$ cat config.mk
export PLATFORM = asap7
export DESIGN_NAME = dispsel_ctrl
export DESIGN_NICKNAME = d
export VERILOG_FILES = /design/src/rtl/dispsel_ctrl.sv
export SDC_FILE = /design/constraint.sdc
export NUM_CORES = 1
export LEC_CHECK = 0
export BUFFER_PORTS_ARGS = -buffer_cell BUFx2_ASAP7_75t_R
export CORE_MARGIN = 1
export CORE_UTILIZATION = 60
export CORNER = TC
export DETAILED_ROUTE_END_ITERATION = 16
export GPL_TIMING_DRIVEN = 0
export PLACE_DENSITY = 0.76
export SLEW_MARGIN = 25
export SYNTH_ARGS = -nofsm -noshare
export SYNTH_HDL_FRONTEND = slang
export SYNTH_SLANG_ARGS = --single-unit
$ cat constraint.sdc
# times in ps, capacitances in fF
create_clock -name clk -period 930 [get_ports clk]
set_clock_uncertainty 5 [all_clocks]
set_input_delay 93 -clock clk [delete_from_list [all_inputs] [get_ports clk]]
set_output_delay 93 -clock clk [all_outputs]
set_load 5 [all_outputs]
$ cat src/rtl/dispsel_ctrl.sv
// Display-selection controller: synchronizes and debounces the next/prev keys and the
// auto-rotate switch, and steps the 7-entry display selection on key presses or a timer.
module dispsel_ctrl #(
    parameter int unsigned DEBOUNCE_CYCLES = 500000,
    parameter int unsigned AUTO_CYCLES     = 100000000
) (
    input  logic       clk,
    input  logic       reset,
    input  logic       key_next_n,
    input  logic       key_prev_n,
    input  logic       auto_en,
    output logic [2:0] sel,
    output logic       sel_changed
);

    localparam int unsigned DW = (DEBOUNCE_CYCLES > 2) ? $clog2(DEBOUNCE_CYCLES) : 1;
    localparam int unsigned AW = (AUTO_CYCLES > 2) ? $clog2(AUTO_CYCLES) : 1;
    localparam logic [DW-1:0] DEB_LAST  = DW'(DEBOUNCE_CYCLES - 1);
    localparam logic [AW-1:0] AUTO_LAST = AW'(AUTO_CYCLES - 1);

    typedef enum logic [2:0] {
        CC    = 3'd0,
        PC    = 3'd1,
        INSTR = 3'd2,
        X     = 3'd3,
        OP    = 3'd4,
        STATE = 3'd5,
        ADDR  = 3'd6
    } dispsel_t;

    // Index 0 = next key, index 1 = prev key.
    logic [1:0]    key_m;
    logic [1:0]    key_s;
    logic [1:0]    stable;
    logic [1:0]    ev;
    logic [DW-1:0] deb_cnt [2];
    logic          auto_m;
    logic          auto_s;
    logic [AW-1:0] auto_cnt;
    dispsel_t      sel_q;
    logic          auto_tick_c;

    function automatic dispsel_t sel_next(input dispsel_t s);
        case (s)
            CC:      sel_next = PC;
            PC:      sel_next = INSTR;
            INSTR:   sel_next = X;
            X:       sel_next = OP;
            OP:      sel_next = STATE;
            STATE:   sel_next = ADDR;
            default: sel_next = CC;
        endcase
    endfunction

    function automatic dispsel_t sel_prev(input dispsel_t s);
        case (s)
            CC:      sel_prev = ADDR;
            ADDR:    sel_prev = STATE;
            STATE:   sel_prev = OP;
            OP:      sel_prev = X;
            X:       sel_prev = INSTR;
            INSTR:   sel_prev = PC;
            default: sel_prev = CC;
        endcase
    endfunction

    assign auto_tick_c = auto_s && (auto_cnt == AUTO_LAST);
    assign sel         = sel_q;

    always_ff @(posedge clk) begin
        if (reset) begin
            key_m       <= 2'b11;
            key_s       <= 2'b11;
            stable      <= 2'b11;
            ev          <= 2'b00;
            deb_cnt[0]  <= '0;
            deb_cnt[1]  <= '0;
            auto_m      <= 1'b0;
            auto_s      <= 1'b0;
            auto_cnt    <= '0;
            sel_q       <= CC;
            sel_changed <= 1'b0;
        end else begin
            key_m  <= {key_prev_n, key_next_n};
            key_s  <= key_m;
            auto_m <= auto_en;
            auto_s <= auto_m;

            // Debounce: accept a new level only after DEBOUNCE_CYCLES disagreeing cycles.
            for (int i = 0; i < 2; i++) begin
                ev[i] <= 1'b0;
                if (key_s[i] == stable[i]) begin
                    deb_cnt[i] <= '0;
                end else if (deb_cnt[i] == DEB_LAST) begin
                    stable[i]  <= key_s[i];
                    deb_cnt[i] <= '0;
                    ev[i]      <= ~key_s[i];
                end else begin
                    deb_cnt[i] <= deb_cnt[i] + DW'(1);
                end
            end

            if ((|ev) || !auto_s || auto_tick_c) begin
                auto_cnt <= '0;
            end else begin
                auto_cnt <= auto_cnt + AW'(1);
            end

            // Key events take priority over the auto tick; both keys together cancel.
            case (ev)
                2'b01: begin
                    sel_q       <= sel_next(sel_q);
                    sel_changed <= 1'b1;
                end
                2'b10: begin
                    sel_q       <= sel_prev(sel_q);
                    sel_changed <= 1'b1;
                end
                2'b11: begin
                    sel_changed <= 1'b0;
                end
                default: begin
                    if (auto_tick_c) begin
                        sel_q       <= sel_next(sel_q);
                        sel_changed <= 1'b1;
                    end else begin
                        sel_changed <= 1'b0;
                    end
                end
            endcase
        end
    end

endmodule

==> results of run 1 <==
==> metal layers <==
layer  vias up  track usage [%]  part of all wire, %
M1        1397                -                    -
M2        1864             19.5                   45
M3         129             15.8                   47
M4          18             2.09                  5.9
M5           0             2.53                  2.1
M6           0                0                    0
M7           -                0                    0
==> per-stage QoR <==
step / cell area, um2 / power [W] / setup WS [ps]
after floorplan: 52.1 / 0.000109 / 608
after global placement: 54.7 / 0.000111 / 599
after detailed placement: 54.7 / 0.000111 / 596
after CTS: 56.4 / 0.000170 / 590
after global routing: 56.4 / 0.000173 / 582
final: 56.4 / 0.000169 / 590
==> cells in the mapped netlist (2+ instances only) <==
library cell,instances
NOR3x1,5
INVx1,23
NAND2x1,44
OR3x1,31
BUFx6f,3
OAI21x1,11
DFFHQNx1,79
XNOR2x2,7
OR4x1,26
BUFx2,8
NOR2x1,8
AND5x1,9
AOI21x1,3
OR2x2,20
AND3x1,47
AND4x1,15
AND3x2,3
AND2x4,2
XOR2x2,8
AO21x1,2
OR5x1,4
AND2x2,18
OA211x2,4
==> worst max-delay path: stages, from the launching register on <==
cell and delay (ps):
DFFHQNx1 75, OR4x1 45, BUFx6f 23, OR4x1 41, BUFx6f 23, OR5x1 58, XOR2x2 40, AND2x4 18
==> power groups by stage <==
stage,registers [W],logic (W),clock network (W)
6_report,0.000101,0.00000492,0.0000629
3_5_place_dp,0.000106,0.00000492,0
3_3_place_gp,0.000106,0.00000490,0
5_1_grt,0.000101,0.00000511,0.0000665
2_1_floorplan,0.000106,0.00000381,0
4_1_cts,0.000101,0.00000493,0.0000636
==> worst min path at each step <==
stage | from | end | slack [ps] | depth (start not counted)
2_1_floorplan | key_m[0] | key_s[0] | 41 | 1
3_5_place_dp | key_m[1] | key_s[1] | 42 | 1
4_1_cts | auto_en | auto_m | 36 | 2
3_3_place_gp | key_m[0] | key_s[0] | 41 | 1
5_1_grt | auto_en | auto_m | 31 | 2
6_report | auto_en | auto_m | 38 | 2
==> flip-flops by register name, summed over array words and instances, names as in the netlist, 2 cells and up <==
| signal | flops |
|---|---|
| auto_cnt | 27 |
| deb_cnt | 38 |
| ev | 2 |
| key_m | 2 |
| key_s | 2 |
| sel | 3 |
| stable | 2 |
==> cell families after synthesis <==
| logic type | share of synthesized area, % |
|---|---|
| buffers and inverters | 3.89 |
| xor gates and xnor gates | 4.95 |
| AOI/OAI and AO/OA | 5.15 |
| DFF | 44.2 |
| and+or+nand+nor | 41.8 |
==> area by class of cell <==
| type | instances | area share (%) |
|---|---|---|
| Inverter | 23 | 1.79 |
| Clock buffer | 12 | 2.43 |
| Multi-Input combinational cell | 271 | 48.0 |
| Clock inverter | 4 | 0.517 |
| Buffer | 11 | 1.81 |
| Timing Repair Buffer | 8 | 1.03 |
| Sequential cell | 79 | 40.9 |
| Tap cell | 68 | 3.52 |
==> out/results.ini, run 1 <==
[timing]
rsz0062_at_grt=no
fmax_mhz=2940
slew_viol_final=0
setup_tns_ps=0
finalCritPeriodShare_pct=36.6
max-slew-margin-rel_pct=77.3
worst_pin_slew_ps=72.7
finalCriticalPeriod_ps=340
setup_viol=0
hold_viol_final=0
hold_ws_ps=37.9

[worst_setup_path]
critical_path_class=flip-flop to flip-flop
endpoint=deb_cnt[1][16]
worstSetupStartpoint=deb_cnt[1][0]
cp_data_arrival_time_ps=389
r2r_end=deb_cnt[1][16]
critPathMaxFanout=9
end_kind=flip-flop
required_ps=979
startpoint_type=flip-flop
rrSetupSlack_ps=590
rr_worst_depth=7
r2r_start=deb_cnt[1][0]

[detailed_routing]
wl_per_cell_um=1.68
post-route-drc-count=0
dr.pass1.iters=4
postRouteAntennaNets=0
drt_wl_total_um=802
m4_length_um=47
num_vias=3408
wl_m3_um=380
drtIter0Drc=86
vias_per_cell=7.16
m2Wirelength_um=357

[clock_network]
cts_num_sinks=79
clk_latency_ps=66
cts_tree=built
cts_root_buffer=BUFx2
cts.reportedPaths.clkPinSlew_ps=38
clk_path_buf_depth=2
cts.repair.resized=0
cts_setup_buffers=0
numCtsBuffers=9
postCtsHoldBufs=0
htree_levels=3

[synthesis]
async_reset_ff_share_pct=0
yosysUniqueCellTypes=27
yosysWarnings=1
ys_seq_elements=79
syn_avg_cell_area_um2=0.136
synthCells=384
synth_nets=389
synth_top_cell_by_area=DFFHQNx1
ys_seq_area_share_pct=44.2
synth_ff_type=DFFHQNx1
syn_area_um2=52.1
synthTopCellsByArea=DFFHQNx1 44%, AND3x1 7.9%, NAND2x1 7.4%
synth_top_area_share_pct=44.2

[global_route]
grt_max_degree=14
overflow=0
grt_pass1_vias=3258
grt_usage_pct=8.15
grt_pass1_wl_um=1360

[pwr]
comb_power_share_pct=2.9
power.leakage_nw=50.7
p_clk_share_pct=37.2
swShare_pct=23.0
power_frac_seq_pct=59.8
ir_drop_mv=0.966
power_density_mw_per_mm2=3000
intPower_w=0.000130
p_switching_w=0.0000388

[outcome]
status=finished, final reports clean

[floorplanning]
ioPinCount=9
fp-row-count=34
die_h_um=11.3
die-area_um2=128
core_um2=85.3
die_w_um=11.3
start_util_pct=61.1

[placed_design]
hpwl_um=570
dp.cells=460
place.gp.congestion=0.510
io_buffers=8

[final_layout]
drive_above_1_share_pct=23.8
area_growth_pct=8.11
final_common_cell=DFFHQNx1
nets=408
ff_latch_area_um2=23.0
antenna_cells=0
final_cells=476
fillerInstances=464
multi_input_area_um2=27.1
final_cell_mix=79 x DFFHQNx1, 47 x AND3x1, 44 x NAND2x1, 31 x OR3x1
utilization_pct=66.1

[flow_run]
drv_cap=0

[hold_path]
hold_path.class=primary input to flip-flop

Power figures use the tool's default switching activity.
==> run 2, diff against run 1 <==
==> constraint.sdc (replaced) <==
# times in ps, capacitances in fF
create_clock -name clk -period 360 [get_ports clk]
set_clock_uncertainty 5 [all_clocks]
set_input_delay 36 -clock clk [delete_from_list [all_inputs] [get_ports clk]]
set_output_delay 36 -clock clk [all_outputs]
set_load 5 [all_outputs]
==> out/results.ini, run 2 (synthesis results as in run 1) <==
[worst_setup_path]
critPathBufInv=2  ; unchanged
critPathMaxFanout=9  ; unchanged
critical_path_class=flip-flop to flip-flop
startpoint_type=flip-flop
rrSetupSlack_ps=20  ; -570 ps
r2r_end=deb_cnt[1][16]
r2r_start=deb_cnt[1][0]
required_ps=410  ; -569 ps
rr_worst_depth=7  ; unchanged
max_stage_delay_ps=75  ; about the same
cp_data_arrival_time_ps=390  ; about the same
critPathTopFamily=simple AND/OR/NAND/NOR gates
end_kind=flip-flop
crit_chain=OR4x1 > BUFx6f > OR4x1 > BUFx6f > OR5x1 > XOR2x2 > AND2x4
slowest_stage=DFFHQNx1

[timing]
slew_viol_final=0  ; unchanged
max-slew-margin-rel_pct=77.5  ; +0.26 points
fin_ws_ps=19.8  ; -570 ps
setup_tns_ps=0  ; unchanged
hold_viol_final=0  ; unchanged
rsz0062_at_grt=no
setup_viol=0  ; unchanged
fmax_mhz=2940  ; about the same
finalCriticalPeriod_ps=340  ; +0.0969 ps
worst_pin_slew_ps=71.9  ; -0.836 ps
finalCritPeriodShare_pct=94.5  ; +58 points

[detailed_routing]
post-route-drc-count=0  ; unchanged
m2Wirelength_um=357  ; unchanged
drtIter0Drc=91  ; +5.8%
dr.pass1.iters=2  ; -2
drt_wl_total_um=804  ; +0.25%
num_vias=3445  ; +1.1%
wl_m3_um=383  ; +0.79%
vias_per_cell=7.15  ; -0.17%
wl_per_cell_um=1.67  ; -1.0%
m4_length_um=46  ; -2.1%
highest_layer=M5
postRouteAntennaNets=0  ; unchanged

[final_layout]
drive_above_1_share_pct=24.9  ; +1.1 points
antenna_cells=0  ; unchanged
fin_area_um2=56.8  ; +0.78%
nets=414  ; +1.5%
area_growth_pct=8.95
final_common_cell=DFFHQNx1
largest-register=deb_cnt
final_cell_mix=79 x DFFHQNx1, 47 x AND3x1, 44 x NAND2x1, 32 x BUFx2, 31 x OR3x1
largest_register_ff_count=38  ; unchanged

[global_route]
grt_pass1_vias=3278  ; +0.61%
grt_pass1_wl_um=1360  ; +0.29%
overflow=0  ; unchanged
grt_max_degree=14  ; unchanged
grt_usage_pct=8.16  ; +0.011 points

[placed_design]
io_buffers=8  ; unchanged
placed_area_um2=54.7  ; unchanged
dpl_worst_slack_ps=26.2  ; -570 ps
place.gp.congestion=0.510  ; unchanged
hpwl_um=570  ; unchanged

[floorplanning]
die_w_um=11.3  ; unchanged
die-area_um2=128  ; unchanged
ioPinCount=9  ; unchanged
core_um2=85.3  ; unchanged
start_util_pct=61.1  ; unchanged
die_h_um=11.3  ; unchanged
fp-row-count=34  ; unchanged

[clock_network]
clk_path_buf_depth=2  ; unchanged
cts_setup_buffers=0  ; unchanged
cts.repair.resized=0  ; unchanged
htree_levels=3  ; unchanged
cts_root_buffer=BUFx2
clk_latency_ps=66  ; about the same
cts.reportedPaths.clkPinSlew_ps=39  ; about the same
cts_tree=built
numCtsBuffers=9  ; unchanged
cts_num_sinks=79  ; unchanged

[pwr]
p_switching_w=0.000101  ; +160%
ir_drop_mv=2.49  ; +160%
power_frac_seq_pct=59.7  ; about the same
intPower_w=0.000337  ; +160%
power.leakage_nw=51.1  ; +0.81%
power_density_mw_per_mm2=7710  ; +160%
comb_power_share_pct=3.1  ; +0.2 points
p_clk_share_pct=37.2  ; about the same
swShare_pct=23.1  ; +0.062 points

[outcome]
status=finished, final reports clean

[hold_path]
min_path_cells=4  ; +2
hold_path_end=auto_m
hold_path.class=primary input to flip-flop
hp-start=auto_en

[flow_run]
drv_cap=0  ; unchanged

==> run 2: cell type report <==
cell class / count / area (um2)
buffer: 11 / 1.02
timing repair buffer: 14 / 1.02
multi-input combinational: 271 / 27.1
clock inverter: 4 / 0.292
tap: 68 / 1.98
clock buffer: 12 / 1.37
sequential: 79 / 23.0
inverter: 23 / 1.01
fill: 464 / 28.5
==> run 2: worst max path at each step <==
| stage | from | endpoint | slack (ps) | cells past startpoint |
|---|---|---|---|---|
| finish | deb_cnt[1][0] | deb_cnt[1][16] | 20 | 7 |
| global placement | deb_cnt[1][0] | deb_cnt[1][16] | 29 | 7 |
| global route | auto_cnt[0] | auto_cnt[19] | 12 | 6 |
| detailed placement | deb_cnt[1][0] | deb_cnt[1][16] | 26 | 7 |
| floorplan | deb_cnt[1][0] | deb_cnt[1][16] | 38 | 7 |
| CTS | deb_cnt[1][0] | deb_cnt[1][16] | 20 | 7 |
==> run 2: repair_timing <==
action	CTS	global route
setup endpoints to repair	0	0
hold endpoints to repair	3	1
hold buffers	5	1
==> run 2: worst register-to-register path, stage by stage (launching register included) <==
cell and delay, ps:
DFFHQNx1 75, OR4x1 45, BUFx6f 23, OR4x1 42, BUFx6f 23, OR5x1 60
XOR2x2 41, AND2x4 18
==> run 2: power by group through the flow <==
stage	Clock (W)	Combinational, W	Sequential, W
after floorplan	0	0.00000980	0.000273
after global placement	0	0.0000126	0.000273
after detailed placement	0	0.0000127	0.000273
after CTS	0.000164	0.0000136	0.000261
after global routing	0.000172	0.0000143	0.000261
final	0.000163	0.0000137	0.000261
==> run 2: metrics by stage <==
stage	instances	utilization [%]	total power (W)	hold slack [ps]
after floorplan	384	-	0.000283	37.0
after global placement	460	64.1	0.000286	40.9
after detailed placement	460	64.1	0.000286	41.5
after CTS	481	66.5	0.000439	0.443
after global routing	482	66.6	0.000447	8.37
final	482	66.6	0.000438	14.0
==> run 2: routing by layer <==
layer  global-route usage [%]  vias up
M3                       15.8      134
M2                       19.5     1885
M7                          0        -
M4                       2.09       17
M1                          -     1409
M6                          0        0
M5                       2.53        0
==> run 3, diff against run 2 <==
--- a/config.mk
+++ b/config.mk
@@ -7,11 +7,12 @@
 export LEC_CHECK = 0
 export BUFFER_PORTS_ARGS = -buffer_cell BUFx2_ASAP7_75t_R
 export CORE_MARGIN = 1
-export CORE_UTILIZATION = 60
+export CORE_UTILIZATION = 55
 export CORNER = TC
 export DETAILED_ROUTE_END_ITERATION = 16
 export GPL_TIMING_DRIVEN = 0
-export PLACE_DENSITY = 0.76
+export MAX_ROUTING_LAYER = M5
+export PLACE_DENSITY = 0.71
 export SLEW_MARGIN = 25
 export SYNTH_ARGS = -nofsm -noshare
 export SYNTH_HDL_FRONTEND = slang
==> out/results.ini, run 3 (synthesis results as in run 1) <==
[final_layout]
antenna_cells=0  ; unchanged
multi_input_area_um2=27.1  ; unchanged
drive_above_1_share_pct=24.9  ; unchanged
area_growth_pct=9.62
utilization_pct=62.6  ; -4.1 points
ff_latch_area_um2=23.0  ; unchanged
final_cells=484  ; +0.41%
final_cell_mix=79 x DFFHQNx1, 47 x AND3x1, 44 x NAND2x1, 31 x BUFx2, 31 x OR3x1
largest-register=deb_cnt
final_common_cell=DFFHQNx1
largest_register_ff_count=38  ; unchanged
nets=414  ; unchanged
fillerInstances=470  ; +1.3%

[global_route]
grt.busiest_layer=M2
use_m3_pct=14.7  ; -1.1 points
grt_usage_pct=9.42  ; +1.3 points
grt_max_degree=15  ; +1
gr-usage-m2_pct=16.0  ; -3.5 points
gr-usage-m4_pct=2.44  ; +0.35 points
grt_pass1_wl_um=1330  ; -2.6%
overflow=0  ; unchanged
grt_pass1_vias=3176  ; -3.1%

[worst_setup_path]
cp_data_arrival_time_ps=395  ; +5 ps
critPathBufInv=2  ; unchanged
r2r_end=deb_cnt[1][16]
rr_worst_depth=7  ; unchanged
rrSetupSlack_ps=14  ; -5 ps
r2r_start=deb_cnt[1][0]
critical_path_class=flip-flop to flip-flop
startpoint_type=flip-flop
slowest_stage=DFFHQNx1
worstSetupStartpoint=deb_cnt[1][0]
required_ps=410  ; about the same
critPathTopFamily=simple AND/OR/NAND/NOR gates
max_stage_delay_ps=76  ; about the same
end_kind=flip-flop
critPathMaxFanout=9  ; unchanged
crit_chain=OR4x1 > BUFx6f > OR4x1 > BUFx6f > OR5x1 > XOR2x2 > AND2x4

[clock_network]
cts_num_sinks=79  ; unchanged
cts_tree=built
cts.reportedPaths.clkPinSlew_ps=44  ; +6 ps
postCtsHoldBufs=6  ; +1
numCtsBuffers=9  ; unchanged
htree_levels=3  ; unchanged
cts_root_buffer=BUFx2
clk_path_buf_depth=2  ; unchanged
clk_latency_ps=68  ; +2 ps
cts.repair.resized=0  ; unchanged
cts_setup_buffers=0  ; unchanged

[detailed_routing]
wl_per_cell_um=1.58  ; -5.0%
drtIter0Drc=92  ; +1.1%
drt_wl_total_um=767  ; -4.6%
m2Wirelength_um=328  ; -8.1%
wl_m3_um=386  ; +0.78%
m4_length_um=40  ; -13%
vias_per_cell=6.86  ; -4.0%
dr.pass1.iters=3  ; +1
num_vias=3320  ; -3.6%
post-route-drc-count=0  ; unchanged
postRouteAntennaNets=0  ; unchanged

[pwr]
power_density_mw_per_mm2=8010  ; +3.9%
power.leakage_nw=51.6  ; +0.99%
ir_drop_mv=4.08  ; +64%

[timing]
setup_viol=0  ; unchanged
max-slew-margin-rel_pct=78.4  ; +0.85 points
slew_viol_final=0  ; unchanged
worst_pin_slew_ps=69.2  ; -2.71 ps
finalCriticalPeriod_ps=346  ; +5.32 ps
hold_ws_ps=9.12  ; -4.91 ps
setup_tns_ps=0  ; unchanged
finalCritPeriodShare_pct=96.0  ; +1.5 points
hold_viol_final=0  ; unchanged
rsz0062_at_grt=no
fmax_mhz=2890  ; -1.5%

[hold_path]
hold_path.class=primary input to flip-flop
hold_path_end=auto_m
min_path_cells=4  ; unchanged
hp-start=auto_en

[floorplanning]
fp-row-count=35  ; +2.9%
die_h_um=11.7  ; +3.7%
die_w_um=11.7  ; +3.7%
core_um2=91.3  ; +7.1%
start_util_pct=57.1  ; -4.1 points
ioPinCount=9  ; unchanged
die-area_um2=138  ; +7.4%

[placed_design]
hpwl_um=564  ; -1.0%
place.gp.congestion=0.517  ; +1.4%
dp.cells=462  ; +0.43%
io_buffers=8  ; unchanged

[outcome]
status=finished, final reports clean

[flow_run]
drv_cap=0  ; unchanged

-- run 3: changes by cell type in the layout (fill, tap and decap cells not counted), sizes merged --
cell / change
BUF: +1
INV: -1
-- run 3: area by class of cell --
| cell class | count | area share, % |
|---|---|---|
| plain buffers | 11 | 1.79 |
| inverters | 23 | 1.76 |
| clock inverters | 3 | 0.587 |
| repair buffers | 14 | 1.79 |
| clock buffers | 13 | 2.83 |
| flip-flops and latches | 79 | 40.3 |
| multi-input cells | 271 | 47.4 |
| well taps | 70 | 3.57 |
-- run 3: worst reg2reg max path, delay by kind of cell (launching register included) --
kind,cells,stage delay [ps]
and+or+nand+nor,4,165
DFF,1,76
buffers and inverters,2,46
xor gates and xnor gates,1,40
-- run 3: routing by layer --
| metal | vias up | part of all wire [%] |
|---|---|---|
| M3 | 89 | 50 |
| M2 | 1808 | 43 |
| M7 | - | 0 |
| M5 | 0 | 1.6 |
| M4 | 15 | 5.2 |
| M1 | 1408 | - |
| M6 | 0 | 0 |
-- run 3: worst max path at each step --
stage	to	slack, ps	depth (start not counted)
after floorplan	deb_cnt[1][16]	38	7
after global placement	deb_cnt[1][16]	30	7
after detailed placement	deb_cnt[1][16]	27	7
after CTS	deb_cnt[1][16]	16	7
after global routing	deb_cnt[1][16]	9	7
final	deb_cnt[1][16]	14	7
-- run 3: through the flow --
step	area, um2	worst slack, ps	power, W
floorplan	52.1	38.4	0.000283
global placement	54.7	29.7	0.000286
detailed placement	54.7	26.9	0.000286
CTS	57.1	16.3	0.000460
global route	57.1	8.96	0.000467
finish	57.1	14.5	0.000458
-- run 3: report_power, final --
group           total, W  internal [W]  switching (W)
registers       0.000261      0.000259     0.00000210
logic          0.0000135    0.00000636     0.00000709
clock network   0.000183     0.0000864      0.0000967
total           0.000458      0.000352       0.000106
